### src/rtl/uart_frame_parser.sv
// Frame parser behind the UART receiver: sync hunt, length-prefixed payload capture,
// additive checksum check, then valid/ready release of the buffered payload.
module uart_frame_parser #(
    parameter int unsigned MAX_LEN      = 16,
    parameter logic [7:0]  SYNC_BYTE    = 8'hA5,
    parameter int unsigned TIMEOUT_CLKS = 8700
) (
    input  logic       clk,
    input  logic       rst_n,
    input  logic       i_Rx_DV,
    input  logic [7:0] i_Rx_Byte,
    output logic [7:0] o_data,
    output logic       o_valid,
    input  logic       i_ready,
    output logic       o_last,
    output logic       o_frame_ok,
    output logic       o_err_chk,
    output logic       o_err_len,
    output logic       o_err_timeout,
    output logic       o_overrun,
    output logic       o_busy
);

    localparam int unsigned IW = $clog2(MAX_LEN + 1);
    localparam int unsigned AW = (MAX_LEN > 1) ? $clog2(MAX_LEN) : 1;
    localparam int unsigned TW = $clog2(TIMEOUT_CLKS);
    localparam logic [7:0]    LEN_MAX_B = 8'(MAX_LEN);
    // Counter lags the strobe by one cycle and the pulse is registered, so firing at
    // this value lands o_err_timeout TIMEOUT_CLKS-1 cycles after the last strobe.
    localparam logic [TW-1:0] TO_LAST   = TW'(TIMEOUT_CLKS - 3);

    typedef enum logic [2:0] {
        S_IDLE,
        S_LEN,
        S_PAYLOAD,
        S_CHK,
        S_DRAIN
    } state_t;

    state_t        state_q, state_d;
    logic [IW-1:0] len_q, len_d;
    logic [IW-1:0] idx_q, idx_d;
    logic [7:0]    acc_q, acc_d;
    logic [TW-1:0] to_q, to_d;
    logic [7:0]    buf_q [MAX_LEN];
    logic          wr_en;

    logic [7:0] data_d;
    logic       valid_d, last_d, busy_d;
    logic       ok_d, chk_d, elen_d, eto_d, ovr_d;

    // Next-state, datapath and output decode
    always_comb begin
        state_d = state_q;
        len_d   = len_q;
        idx_d   = idx_q;
        acc_d   = acc_q;
        to_d    = to_q;
        wr_en   = 1'b0;
        ok_d    = 1'b0;
        chk_d   = 1'b0;
        elen_d  = 1'b0;
        eto_d   = 1'b0;
        ovr_d   = 1'b0;

        case (state_q)
            S_IDLE: begin
                if (i_Rx_DV && i_Rx_Byte == SYNC_BYTE) begin
                    state_d = S_LEN;
                end
            end
            S_LEN: begin
                if (i_Rx_DV) begin
                    if (i_Rx_Byte != 8'd0 && i_Rx_Byte <= LEN_MAX_B) begin
                        len_d   = IW'(i_Rx_Byte);
                        acc_d   = i_Rx_Byte;
                        idx_d   = '0;
                        state_d = S_PAYLOAD;
                    end else begin
                        elen_d  = 1'b1;
                        state_d = S_IDLE;
                    end
                end
            end
            S_PAYLOAD: begin
                if (i_Rx_DV) begin
                    wr_en = 1'b1;
                    acc_d = acc_q + i_Rx_Byte;
                    idx_d = idx_q + IW'(1);
                    if (idx_d == len_q) begin
                        state_d = S_CHK;
                    end
                end
            end
            S_CHK: begin
                if (i_Rx_DV) begin
                    if (i_Rx_Byte == acc_q) begin
                        ok_d    = 1'b1;
                        idx_d   = '0;
                        state_d = S_DRAIN;
                    end else begin
                        chk_d   = 1'b1;
                        state_d = S_IDLE;
                    end
                end
            end
            S_DRAIN: begin
                ovr_d = i_Rx_DV;
                if (i_ready) begin
                    if (idx_q == len_q - IW'(1)) begin
                        state_d = S_IDLE;
                    end else begin
                        idx_d = idx_q + IW'(1);
                    end
                end
            end
            default: state_d = S_IDLE;
        endcase

        // Inter-byte timeout only while a frame is being received
        if (state_q == S_LEN || state_q == S_PAYLOAD || state_q == S_CHK) begin
            if (i_Rx_DV) begin
                to_d = '0;
            end else if (to_q == TO_LAST) begin
                eto_d   = 1'b1;
                to_d    = '0;
                state_d = S_IDLE;
            end else begin
                to_d = to_q + TW'(1);
            end
        end else begin
            to_d = '0;
        end

        valid_d = (state_d == S_DRAIN);
        last_d  = valid_d && (idx_d == len_d - IW'(1));
        data_d  = valid_d ? buf_q[idx_d[AW-1:0]] : 8'd0;
        busy_d  = (state_d != S_IDLE);
    end

    // State, counters and registered outputs
    always_ff @(posedge clk or negedge rst_n) begin
        if (!rst_n) begin
            state_q       <= S_IDLE;
            len_q         <= '0;
            idx_q         <= '0;
            acc_q         <= '0;
            to_q          <= '0;
            o_data        <= '0;
            o_valid       <= 1'b0;
            o_last        <= 1'b0;
            o_frame_ok    <= 1'b0;
            o_err_chk     <= 1'b0;
            o_err_len     <= 1'b0;
            o_err_timeout <= 1'b0;
            o_overrun     <= 1'b0;
            o_busy        <= 1'b0;
        end else begin
            state_q       <= state_d;
            len_q         <= len_d;
            idx_q         <= idx_d;
            acc_q         <= acc_d;
            to_q          <= to_d;
            o_data        <= data_d;
            o_valid       <= valid_d;
            o_last        <= last_d;
            o_frame_ok    <= ok_d;
            o_err_chk     <= chk_d;
            o_err_len     <= elen_d;
            o_err_timeout <= eto_d;
            o_overrun     <= ovr_d;
            o_busy        <= busy_d;
        end
    end

    // Payload buffer; contents are don't-care after reset
    always_ff @(posedge clk) begin
        if (wr_en) begin
            buf_q[idx_q[AW-1:0]] <= i_Rx_Byte;
        end
    end

endmodule

### config.mk
export PLATFORM = ihp-sg13g2
export DESIGN_NAME = uart_frame_parser
export DESIGN_NICKNAME = d
export VERILOG_FILES = /design/src/rtl/uart_frame_parser.sv
export SDC_FILE = /design/constraint.sdc
export NUM_CORES = 1
export LEC_CHECK = 0
export BUFFER_PORTS_ARGS = -buffer_cell sg13g2_buf_2
export CORE_MARGIN = 18
export CORE_UTILIZATION = 40
export DETAILED_ROUTE_END_ITERATION = 8
export PLACE_DENSITY = 0.66
export SETUP_SLACK_MARGIN = 0.5
export SLEW_MARGIN = 20
export SYNTH_ARGS = -nofsm -noshare
export SYNTH_HDL_FRONTEND = slang
export SYNTH_SLANG_ARGS = --single-unit
### constraint.sdc
create_clock -name clk -period 2.41 [get_ports clk]
set_clock_uncertainty 0.2 [all_clocks]
set_input_delay 0.1205 -clock clk [delete_from_list [all_inputs] [get_ports clk]]
set_output_delay 0.1205 -clock clk [all_outputs]
set_load 0.005 [all_outputs]
# Yosys cells after proc, flatten, opt, wreduce, memory -nomap -nowiden
# Memories as Yosys holds them, arrays and structs flattened.
# Cells that the tools add are included.
word_totals:
  register_bits: 51
  mem_bits_rw: 128
  inputBits: 12
  out_inout_bits: 16
  word_cells: 94
  memories: 1
op_classes:
  n_addsub: 5
  order_cmp: 1
  n_eq_ne: 14
  muxes: 49
  reduce_logical: 10
memory_table:
  columns: ["name", "words", "word_bits", "rd", "rd_clocked_by_memory_dff", "write_ports", "line_no", "source"]
  rows:
  - ["buf_q", 16, 8, 1, 0, 1, "45", "logic [7:0] buf_q [MAX_LEN];"]
ops:
  columns: ["operator", "count"]
  rows:
  - ["5-bit two-way mux", 10]
  - ["14-bit two-way mux", 3]
  - ["3-bit two-way mux", 11]
  - ["8-bit two-way mux", 4]
  - ["5-bit one-hot mux with 4 select lines", 1]
  - ["1-bit two-way mux", 17]
  - ["8-bit one-hot mux with 2 select lines", 1]
  - ["5-bit == test", 3]
  - ["3-bit one-hot mux with 5 select lines", 1]
  - ["14-bit by 1-bit adder with 14-bit output, second input constant", 1]
  - ["14-bit == test, second input constant", 1]
  - ["5-bit by 1-bit subtractor with 5-bit output, second input constant", 2]
  - ["8-bit adder", 1]
  - ["8-bit == test", 1]
  - ["8-bit == test, second input constant", 1]
  - ["8-bit by 5-bit <= comparator with 1-bit output, second input constant", 1]
  - ["8-bit nonzero test", 1]
  - ["3-bit by 2-bit == test with 1-bit output, second input constant", 2]
  - ["3-bit == test, second input constant", 2]
  - ["2-bit != test, second input constant", 3]
  - ["5-bit by 1-bit adder with 5-bit output, second input constant", 1]
  - ["4-bit AND reduction", 1]
  - ["3-bit by 1-bit == test with 1-bit output, second input constant", 1]
  - ["1-bit logical AND", 3]
  - ["other kinds (5)", 6]

# Logic depth before layout (Yosys ltp)
# Gate-level depths: netlist of the first run.
logic_depth:
  word_depth: 10
  depth_mapped: 14
  ltp_nobuf: 10

# Worst setup path after synthesis of the first run
# OpenSTA, ideal clock, no wires.
synth_path:
  path_kind: "register to register"
  startpoint: "reg len_q[2]"
  endpoint: "reg o_data[1]"
  setup_ps: 127
  arrival_time_ps: 1685
  required_ps: 2083
  path_slack_ps: 398
  path_stages_with_launch: 13
  n_path_buf: 3
  period_less_slack_ps: 2012
  cell_sequence: "dfrbpq_1 > nor3_2 > mux2_1 > or4_1 > buf_1 > a221oi_1 > nor3_2 > nor2_2 > buf_8 > buf_16 > mux4_1 > a22oi_1 > nand3_1"
synth_via:
  elab_chain_len: 10
  elab_cells_between_ends: 17
  cone_classes: "add/sub: 1; eq/ne: 3; mux: 12; memory: 1"
synth_lines:
  columns: ["element", "line_no", "source"]
  rows:
  - ["start, declared", "41", "logic [IW-1:0] len_q, len_d;"]
  - ["start signal, assigned", "160", "len_q <= len_d;"]
  - ["5-bit by 1-bit subtractor with 5-bit output", "110", "if (idx_q == len_q - IW'(1)) begin"]
  - ["5-bit == test", "110", null]
  - ["3-bit two-way mux", "110", null]
  - ["3-bit two-way mux", "109", "if (i_ready) begin"]
  - ["3-bit one-hot mux with 5 select lines", "66", "case (state_q)"]
  - ["3-bit two-way mux", "124", "end else if (to_q == TO_LAST) begin"]
  - ["3-bit two-way mux", "122", "if (i_Rx_DV) begin"]
  - ["3-bit two-way mux", "121", "if (state_q == S_LEN || state_q == S_PAYLOAD || state_q == S_CHK) begin"]
  - ["3-bit == test", "135", "valid_d = (state_d == S_DRAIN);"]
  - ["8-bit two-way mux *", "137", "data_d = valid_d ? buf_q[idx_d[AW-1:0]] : 8'd0;"]
  - ["via data_d[1]", "48", "logic [7:0] data_d;"]
  - ["end signal, assigned", "164", "o_data <= data_d;"]
  - ["end, declared", "12", "output logic [7:0] o_data,"]
# Mark *: on every way through the listed nets, which the timed path passes. The rest lies on a longest branch.
# A chain may end at the register's enable or synchronous reset.

# Final worst setup path of the first run
layout_path:
  startpoint: "reg len_q[2]"
  endpoint: "reg o_data[2]"
# The elaborated chain is that of the path after synthesis.

==> PnR_summary.wiki, run 1 <==
{| class="wikitable"
! Metric !! Value
|-
| Count of antenna-violating nets left after detailed routing || 0
|-
| Number of H-tree branching levels || 5
|-
| Placed Instances || 960
|-
| Count of final max-slew check failures || 0
|-
| Final worst path period need || around 2.1 ns
|-
| Failing checks || fanout limit
|-
| Cell repeated most along the worst path || sg13g2_buf_2
|-
| CP Class || reg -> reg
|-
| Post-synthesis register bit count || 178
|-
| Congestion Overflow GR || 0
|-
| Final RePlAce weighted congestion || about 0.44
|-
| CTS Root Buffer Type || sg13g2_buf_8
|-
| Hold Vio Cnt, Final || 0
|-
| CTS tree || built
|-
| CP Data Required Time || 2.46 ns
|-
| Pin slew with the least headroom to its limit || between 0.3 and 0.4 ns
|-
| Die Y-Extent || 241 µm
|-
| Instance count of the mapped netlist || approximately 800
|-
| Share of layout cells above drive strength 1 || 14.6%
|-
| Clk Latency, worst-skew pair || 0.38 ns
|-
| Average wire per standard cell || 28.9 µm
|-
| Mean Syn Cell Area || 21.0 µm²
|-
| Static Leakage || 1430 nW
|-
| Number of global-route vias before repair || 6,851
|-
| CTS sink cnt || ~180
|-
| Kind of end point of the critical path || flop
|-
| Number of max-fanout violations in the final report || 1
|-
| Number of antenna cells inserted || 0
|-
| CP top delay family || simple AND/OR/NAND/NOR gates
|-
| TNS Setup || 0 ns
|-
| Number of buffers inserted by port buffering || 27
|-
| Fin cells || 1,076
|-
| Critical Path Max Stage Delay || 0.26 ns
|-
| Largest net degree at the start of global routing || 17
|-
| Area share of the largest cell type after synthesis || 51.9%
|-
| Cell accounting for the most synthesized area || sg13g2_dfrbpq_1
|-
| Launching element type of the critical path || flop
|-
| Number of setup violations in the final report || 0
|-
| Count of cell types in the netlist || 40
|-
| Register area share after synthesis || 51.9%
|-
| Max-cap check violation count || 0
|-
| Clock tree buffer depth || 3
|-
| Die Span X || 241 µm
|-
| Number of remaining DRC errors || 0
|-
| Peak clock frequency supported by timing || 468 MHz
|-
| Bufs and invs on worst path || 5
|-
| CTS buffer count || 49
|-
| Cells traversed along the worst timing path || nor3_2 -> buf_1 -> buf_2 -> nor2b_2 -> or4_1 -> a221oi_1 -> buf_2 -> and2_2 -> nor2_2 -> buf_4 -> buf_8 -> mux4_1 -> nand2_1 -> nand3_1
|-
| Num tapcells || 0
|-
| Post-synthesis xor/xnor area fraction || 2.59%
|-
| Filler Cells Inserted || 2,243
|-
| Multiplexer share of the synthesized area || 20.8%
|-
| Dominant cells by area after synthesis || sg13g2_dfrbpq_1, sg13g2_mux2_1, sg13g2_mux4_1
|-
| Simple logic cell fraction of the synthesized area || 12.7%
|-
| Outcome || complete, but fails checks
|-
| Share of the cycle needed by the critical path after routing || 88.6%
|-
| Count of standard-cell rows || 53
|-
| Most instantiated flip-flop cell in the synthesis netlist || sg13g2_dfrbpq_1
|-
| Net count of the finished layout || about 1,100
|-
| Initial antenna violation count || 0
|-
| Maximum fanout along the worst path || 8
|-
| Slowest cell on the critical path || sg13g2_or4_1
|-
| Wire length after detailed routing || 31,100 µm
|-
| Initial core utilization || about two fifths
|-
| Synth warnings || 1
|-
| Cell Area, Synth || between 15,000 and 20,000 µm²
|-
| Amount of wire on Metal3 after detailed routing || 13,800 µm
|-
| Worst slew margin relative to its limit || 87.0%
|-
| Clock edge transition at the registers on the reported setup and hold paths || 0.03 ns
|-
| Total routing resource utilization after global routing || 7.08%
|-
| Data arrival time of the critical path || 2.18 ns
|-
| Number of primary I/O pins || 28
|-
| Most used standard cells in the synthesized netlist || sg13g2_dfrbpq_1, sg13g2_mux2_1, sg13g2_nand2_1, sg13g2_nor2_1, sg13g2_buf_1
|-
| Total Die Area || 58,000 µm²
|-
| Area growth, synth to finish || 21.0%
|-
| Combinational family with the most area after synthesis || multiplexers
|-
| Maximum ir drop on the vdd rail || 0.0181 V
|-
| Router iterations before antenna repair || 4
|-
| RSZ-0062 raised after global routing || yes
|-
| Cell with the most instances after synthesis || sg13g2_dfrbpq_1
|-
| Vias per std cell || 6.15
|-
| Sum of Metal4 wire segment lengths after detailed routing || 933 µm
|-
| Number of vias in the routed layout || 6,619
|-
| Synthesized-area fraction occupied by ao, oa, aoi and oai cells || 6.23%
|-
| Post-detailed-placement half-perimeter wirelength || 22,000 µm
|-
| Initial DRC count || 343
|-
| Core area || 41,000 µm²
|-
| Wire length of the first global-routing pass || 47,500 µm
|-
| Pwr/cell area || 449 nW/µm²
|-
| Routed length on Metal2 || 16,300 µm
|-
| Path type of the worst min-delay path || in -> reg
|}
sequential cells by signal (all words and copies together) (netlist names), 2 cells and up:
signal and count:
idx_q 5, to_q 14, buf_q 128, state_q 2
acc_q 8, o_data 8, len_q 5
through the flow:
step	total power [W]	hold slack, ns	utilization, %	setup WS [ns]	instance area [µm²]
finish	0.00912	0.0267	49.6	0.275	20300
global route	0.00938	0.0171	49.6	0.175	20300
CTS	0.00903	0.00189	49.1	0.278	20100
detailed placement	0.00578	0.0772	43.4	0.0526	17800
global placement	0.00577	0.0720	43.4	0.155	17800
floorplan	0.00565	0.0175	-	0.420	17800
path summary, 6_finish.rpt:
path	startpoint	end	slack [ns]	cells after the start
max in group asynchronous	rst_n	acc_q[4]	1.23	4
setup reg to reg	len_q[2]	o_data[2]	0.27	14
min in group asynchronous	rst_n	to_q[2]	0.16	2
hold reg to reg	buf_q[0][4]	buf_q[0][4]	0.08	2
hold / removal	i_Rx_Byte[1]	acc_q[1]	0.03	4
setup / recovery	len_q[2]	o_data[2]	0.27	14
layout make-up:
cell class / instances / area, µm² / share of cell area [%]
inverters: 23 / 132 / 0.652
repair buffers: 165 / 1790 / 8.81
multi-input cells: 519 / 7160 / 35.2
flip-flops and latches: 178 / 8730 / 43.0
clock inverters: 14 / 76.2 / 0.375
clock buffers: 49 / 1500 / 7.40
tie cells: 128 / 929 / 4.57
cells in the final DEF (no fill, tap or decap), drive strengths merged:
master	netlist	final
inv	23	37
xor2	11	11
a221oi	12	12
nor2	46	46
nand2b	20	20
a21o	12	12
buf	77	197
nor3	23	23
and3	7	7
and2	9	9
o21ai	38	38
nand2	58	58
mux2	125	125
or3	6	6
or4	2	2
or2	1	1
nor2b	13	13
xnor2	19	19
nand3	23	23
nand4	9	9
dfrbpq	178	178
nor4	10	10
dlygate4sd2	0	1
dlygate4sd3	0	16
tiehi	1	128
and4	1	1
nand3b	4	4
a21oi	22	22
mux4	32	32
a22oi	16	16
logic make-up (layout without fill, tap and decap cells):
logic type      count (synthesis)  count (layout)
mux                           157             157
compound gates                100             100
flops                         178             178
other cells                     1             128
xor+xnor                       30              30
simple gates                  232             232
buf+inv                       100             251
what timing repair did:
| action | in CTS | in global routing |
|---|---|---|
| pin swaps | 23 | 17 |
| endpoints found under the setup margin | 51 | 98 |
| setup buffers | 24 | 12 |
| hold endpoints to repair | 28 | 0 |
| hold buffers | 17 | 0 |
| gates resized for setup | 42 | 27 |
power breakdown:
group          internal (W)  total [W]  switching [W]
Combinational       0.00126    0.00204       0.000778
Clock               0.00199    0.00296       0.000973
Sequential          0.00408    0.00412      0.0000389
Total               0.00733    0.00912        0.00179
worst register-to-register path: stages, from the launching register on:
cell	delay [ns]
sg13g2_dfrbpq_2	0.21
sg13g2_nor3_2	0.05
sg13g2_buf_1	0.07
sg13g2_buf_2	0.08
sg13g2_nor2b_2	0.08
sg13g2_or4_1	0.26
sg13g2_a221oi_1	0.19
sg13g2_buf_2	0.15
sg13g2_and2_2	0.12
sg13g2_nor2_2	0.05
sg13g2_buf_4	0.12
sg13g2_buf_8	0.11
sg13g2_mux4_1	0.14
sg13g2_nand2_1	0.12
sg13g2_nand3_1	0.07
metal layers:
metal	track usage, %	part of all wire [%]	up-vias
Metal5	0	0	-
Metal4	0.143	3.0	0
Metal3	11.3	45	144
Metal2	17.5	52	3053
Metal1	-	-	3422
(Power assumes the default switching activity.)
==> inputs of run 2 (changes only) <==
- SLEW_MARGIN: 20 -> 40
- clock period: 2.41 -> 2.22 ns (I/O delays scaled with it)
==> PnR_summary.wiki, run 2 (synthesized netlist as in run 1, its figures left out) <==
{| class="wikitable"
! Metric !! Value
|-
| CP Class || reg -> reg
|-
| Worst setup timing slack at the placement stage || around 0.028 ns
|-
| Slowest cell on the critical path || sg13g2_mux4_1
|-
| Peak clock frequency supported by timing || 470 MHz
|-
| Die Y-Extent || 241 µm
|-
| Leading cell types in the layout, fill and taps excluded || sg13g2_dfrbpq_1, sg13g2_tiehi, sg13g2_mux2_1, sg13g2_buf_1, sg13g2_buf_2
|-
| Number of cells on the worst hold path || 5
|-
| Wire length of the first global-routing pass || 48,000 µm
|-
| Path type of the worst min-delay path || in -> reg
|-
| Number of global-route vias before repair || 6,923
|-
| CTS Root Buffer Type || sg13g2_buf_8
|-
| Number of setup violations in the final report || 0
|-
| Number of remaining DRC errors || 0
|-
| Failing checks || fanout limit
|-
| Vias per std cell || 6.13
|-
| Data arrival time of the critical path || 2.18 ns
|-
| CTS tree || built
|-
| Total routing resource utilization after global routing || 7.16%
|-
| Top routing layer in use || Metal5
|-
| CTS sink cnt || ~180
|-
| RSZ-0062 raised after global routing || yes
|-
| Worst Setup Slack, final || roughly 0.092 ns
|-
| Router iterations before antenna repair || 4
|-
| Die Span X || 241 µm
|-
| Filler Cells Inserted || 2,260
|-
| Share of the cycle needed by the critical path after routing || 95.9%
|-
| Area of placed instances || 18,000 µm²
|-
| Cells traversed along the worst timing path || nor3_2 -> mux2_1 -> or4_1 -> buf_2 -> a221oi_1 -> nor3_2 -> nor2b_2 -> buf_8 -> buf_2 -> mux4_1 -> a22oi_1 -> nand3_1
|-
| Final worst path period need || 2.13 ns
|-
| Post-detailed-placement half-perimeter wirelength || 22,200 µm
|-
| Area of combinational cells with multiple inputs || 7200 µm²
|-
| Area of all placed cells without fillers || 20,500 µm²
|-
| Total Die Area || a little under 60,000 µm²
|-
| Amount of wire on Metal3 after detailed routing || roughly 14,000 µm
|-
| Initial DRC count || approximately 330
|-
| Sum of Metal4 wire segment lengths after detailed routing || 845 µm
|-
| Clock edge transition at the registers on the reported setup and hold paths || 0.03 ns
|-
| Number of max-fanout violations in the final report || 1
|-
| Static Leakage || 1410 nW
|-
| Average wire per standard cell || between 20 and 30 µm
|-
| Kind of end point of the critical path || flop
|-
| Initial core utilization || about two fifths
|-
| Maximum fanout along the worst path || 8
|-
| Worst slew margin relative to its limit || 84.8%
|-
| Hold Vio Cnt, Final || 0
|-
| Num tapcells || 0
|-
| Number of antenna cells inserted || 0
|-
| Pwr/cell area || 478 nW/µm²
|-
| Share of layout cells above drive strength 1 || 16.2%
|-
| Critical Path Max Stage Delay || 0.21 ns
|-
| CP Data Required Time || 2.27 ns
|-
| Area growth, synth to finish || 21.9%
|-
| Maximum ir drop on the vdd rail || 0.0102 V
|-
| Final RePlAce weighted congestion || 0.440
|-
| Count of final max-slew check failures || 0
|-
| Most common cell after layout, fill and taps aside || sg13g2_dfrbpq_1
|-
| Core area || 41,000 µm²
|-
| Number of buffers inserted by port buffering || 27
|-
| Launching element type of the critical path || flop
|-
| Number of vias in the routed layout || 6,696
|-
| Net count of the finished layout || 1,093
|-
| Clk Latency, worst-skew pair || roughly 0.38 ns
|-
| Congestion Overflow GR || 0
|-
| Number of cell instances on the worst register-to-register path || 12
|-
| Count of antenna-violating nets left after detailed routing || 0
|-
| Number of H-tree branching levels || 5
|-
| Routed length on Metal2 || 16,400 µm
|-
| Largest net degree at the start of global routing || 17
|-
| Outcome || complete, but fails checks
|-
| Wire length after detailed routing || 31,000 µm
|-
| Count of standard-cell rows || 53
|-
| Number of primary I/O pins || 28
|-
| Max-cap check violation count || 0
|-
| Clock tree buffer depth || 3
|-
| Pin slew with the least headroom to its limit || approximately 0.38 ns
|-
| Initial antenna violation count || 0
|-
| Number of flip-flops under the largest register name || 128
|-
| Utilization after layout || 50.0%
|-
| Register area || 8740 µm²
|-
| CTS buffer count || 49
|-
| TNS Setup || 0 ns
|}
## run 2: final cells by class
| class | instances | share of cell area [%] |
|---|---|---|
| sequential | 178 | 42.7 |
| timing repair buffer | 182 | 9.22 |
| clock buffer | 49 | 7.35 |
| clock inverter | 14 | 0.372 |
| tie | 128 | 4.54 |
| multi-input combinational | 519 | 35.2 |
| inverter | 23 | 0.638 |
## run 2: worst paths after layout
check	startpoint	endpoint	slack, ns
min	i_Rx_Byte[4]	o_frame_ok	0.03
max in group asynchronous	rst_n	to_q[2]	1.08
min in group asynchronous	rst_n	idx_q[3]	0.10
max	len_q[0]	o_data[6]	0.09
max reg2reg	len_q[0]	o_data[6]	0.09
min reg2reg	buf_q[10][4]	buf_q[10][4]	0.09
## run 2: through the flow
stage               total power, W  hold WS [ns]  std cells
floorplan                  0.00614       0.00801        925
global placement           0.00633        0.0716        977
detailed placement         0.00635        0.0783        977
CTS                        0.00973       0.00600       1080
global route                0.0101        0.0449       1093
finish                     0.00977        0.0328       1093
## run 2: worst max-delay path, delay by kind of cell (launching register included)
family | cells | cell delay (ns)
buffers and inverters | 3 | 0.32
muxes | 2 | 0.39
AOI/OAI and AO/OA | 2 | 0.29
DFF | 1 | 0.20
and+or+nand+nor | 5 | 0.58
## run 2: timing repair
action	in CTS	in global routing
gates resized for setup	43	33
pin swaps	16	11
setup endpoints to repair	139	131
endpoints found under the hold margin	45	0
cloned	0	0
setup buffers	22	13
hold buffers	18	0
## run 2: report_power, final
group	switching [W]	internal [W]
logic	0.000823	0.00127
registers	0.0000419	0.00443
clock network	0.00105	0.00216
total	0.00191	0.00786
## run 2: metal layers
layer   vias to the layer above  global-route usage, %
Metal3                      134                   11.6
Metal5                        -                      0
Metal1                     3456                      -
Metal2                     3104                   17.7
Metal4                        2                 0.0452
==> inputs of run 3 (changes only) <==
- CAP_MARGIN: default -> 20
- GPL_TIMING_DRIVEN: default -> 0
==> PnR_summary.wiki, run 3 (synthesized netlist as in run 1, its figures left out) <==
{| class="wikitable"
! Metric !! Value
|-
| CTS sink cnt || roughly 180
|-
| Max-cap check violation count || 0
|-
| Utilization after layout || 53.9%
|-
| Largest net degree at the start of global routing || 17
|-
| Number of buffers inserted by port buffering || 18
|-
| CP Class || reg -> reg
|-
| Count of final max-slew check failures || 0
|-
| Worst hold slack || -0.0192 ns
|-
| Net count of the finished layout || 1,169
|-
| Fin cells || 1,169
|-
| CP top delay family || simple AND/OR/NAND/NOR gates
|-
| CTS tree || built
|-
| Failing checks || hold timing, fanout limit, setup timing
|-
| Number of antenna cells inserted || 0
|-
| Reg-to-reg startpoint || len_q[2]
|-
| Number of remaining DRC errors || 0
|-
| Number of global-route vias before repair || around 7,100
|-
| CTS Root Buffer Type || sg13g2_buf_8
|-
| Worst setup startpoint || len_q[2]
|-
| Pin slew with the least headroom to its limit || 0.308 ns
|-
| Clk Latency, worst-skew pair || 0.37 ns
|-
| Share of layout cells above drive strength 1 || 19.8%
|-
| Worst setup timing slack at the placement stage || -0.853 ns
|-
| Outcome || complete, but fails checks
|-
| Maximum ir drop on the vdd rail || 0.00346 V
|-
| Number of setup violations in the final report || 9
|-
| Placed Instances || 998
|-
| Num tapcells || 0
|-
| Clock tree buffer depth || 3
|-
| Count of standard-cell rows || 53
|-
| Path type of the worst min-delay path || in -> reg
|-
| Most common cell after layout, fill and taps aside || sg13g2_dfrbpq_1
|-
| Final RePlAce weighted congestion || 0.436
|-
| CP Data Required Time || 2.25 ns
|-
| Die Y-Extent || 241 µm
|-
| Static Leakage || about 1400 nW
|-
| Kind of end point of the critical path || flop
|-
| Cells traversed along the worst timing path || nor3_2 -> mux2_1 -> or4_1 -> buf_8 -> a221oi_1 -> buf_2 -> nor3_2 -> nor2_2 -> buf_8 -> buf_16 -> buf_16 -> mux4_1 -> a22oi_1 -> nand3_1
|-
| Number of max-fanout violations in the final report || 1
|-
| Die Span X || 241 µm
|-
| Number of primary I/O pins || 28
|-
| Number of H-tree branching levels || 5
|-
| Core area || 41,000 µm²
|-
| Slowest cell on the critical path || sg13g2_mux4_1
|-
| Share of the cycle needed by the critical path after routing || 109%
|-
| Worst Setup Slack, final || -0.193 ns
|-
| Total Die Area || approximately 58,000 µm²
|-
| TNS Setup || -1.31 ns
|-
| Leading cell types in the layout, fill and taps excluded || sg13g2_dfrbpq_1, sg13g2_tiehi, sg13g2_buf_1, sg13g2_mux2_1, sg13g2_buf_8
|-
| Hold path start || i_Rx_Byte[0]
|-
| Number of vias in the routed layout || 7,206
|-
| Bufs and invs on worst path || 5
|-
| Worst slew margin relative to its limit || 87.7%
|-
| Average wire per standard cell || between 30 and 40 µm
|-
| Hold Vio Cnt, Final || 1
|-
| Post-detailed-placement half-perimeter wirelength || 24,100 µm
|-
| Pwr/cell area || roughly 480 nW/µm²
|-
| Vias per std cell || 6.16
|-
| Initial core utilization || between 40% and 50%
|-
| Launching element type of the critical path || flop
|-
| Congestion Overflow GR || 0
|-
| Data arrival time of the critical path || 2.44 ns
|-
| Number of flip-flops under the largest register name || 128
|-
| Critical Path Max Stage Delay || 0.23 ns
|-
| RSZ-0062 raised after global routing || yes
|-
| Area growth, synth to finish || 31.6%
|-
| CTS buffer count || 49
|-
| Wire length of the first global-routing pass || 52,000 µm
|-
| Initial DRC count || 487
|-
| Maximum fanout along the worst path || 8
|-
| Initial antenna violation count || 0
|-
| Wire length after detailed routing || 36,300 µm
|-
| Clock edge transition at the registers on the reported setup and hold paths || 0.03 ns
|-
| Peak clock frequency supported by timing || roughly 410 MHz
|-
| Router iterations before antenna repair || 5
|-
| Total routing resource utilization after global routing || 7.89%
|-
| Count of antenna-violating nets left after detailed routing || 0
|-
| Final worst path period need || 2.41 ns
|}
run 3: worst reg2reg max path, delay by kind of cell, from the launching register on:
| kind | cells | stage delay [ns] |
|---|---|---|
| AO/OA/AOI/OAI | 2 | 0.33 |
| flip-flops | 1 | 0.19 |
| multiplexers | 2 | 0.42 |
| buffers and inverters | 5 | 0.48 |
| AND/OR/NAND/NOR | 5 | 0.64 |
run 3: area by class of cell:
cell class,count,area (µm²)
fill,2111,18900
multi-input combinational,519,7290
inverter,23,132
timing repair buffer,181,2310
sequential,178,8730
tie,128,929
clock buffer,49,1500
buffer,77,1130
clock inverter,14,76.2
run 3: what timing repair did:
action / 4_1_cts / 5_1_grt
gates resized for setup: 115 / 72
setup endpoints to repair: 155 / 160
setup buffers: 57 / 41
hold endpoints to repair: 20 / 6
pin swaps: 28 / 39
hold buffers: 10 / 1
run 3: final timing paths:
kind | endpoint | slack, ns | cells after the start
hold reg to reg | buf_q[0][4] | 0.08 | 2
setup / recovery | o_data[1] | -0.19 | 14
max in group asynchronous | to_q[0] | 1.14 | 5
hold / removal | state_q[0] | -0.02 | 7
min in group asynchronous | idx_q[0] | 0.11 | 3
setup reg to reg | o_data[1] | -0.19 | 14
run 3: layer usage:
layer   GRT usage [%]  wire length, µm
Metal3           12.6            15500
Metal2           19.7            19200
Metal4              0             1600
Metal5              0               26
run 3: per-stage QoR:
step	cell area, µm²	total power (W)	hold slack [ns]
CTS	21200	0.0102	0.0128
finish	22100	0.0105	-0.0192
floorplan	17800	0.00614	0.00801
global placement	17900	0.00645	0.0725
detailed placement	18300	0.00659	0.0789
global route	22100	0.0108	0.00812
run 3: report_power, final:
group          total, W  internal (W)  switching [W]
sequential      0.00445       0.00443      0.0000233
clock           0.00322       0.00216        0.00106
combinational   0.00288       0.00180        0.00107
total            0.0105       0.00839        0.00216
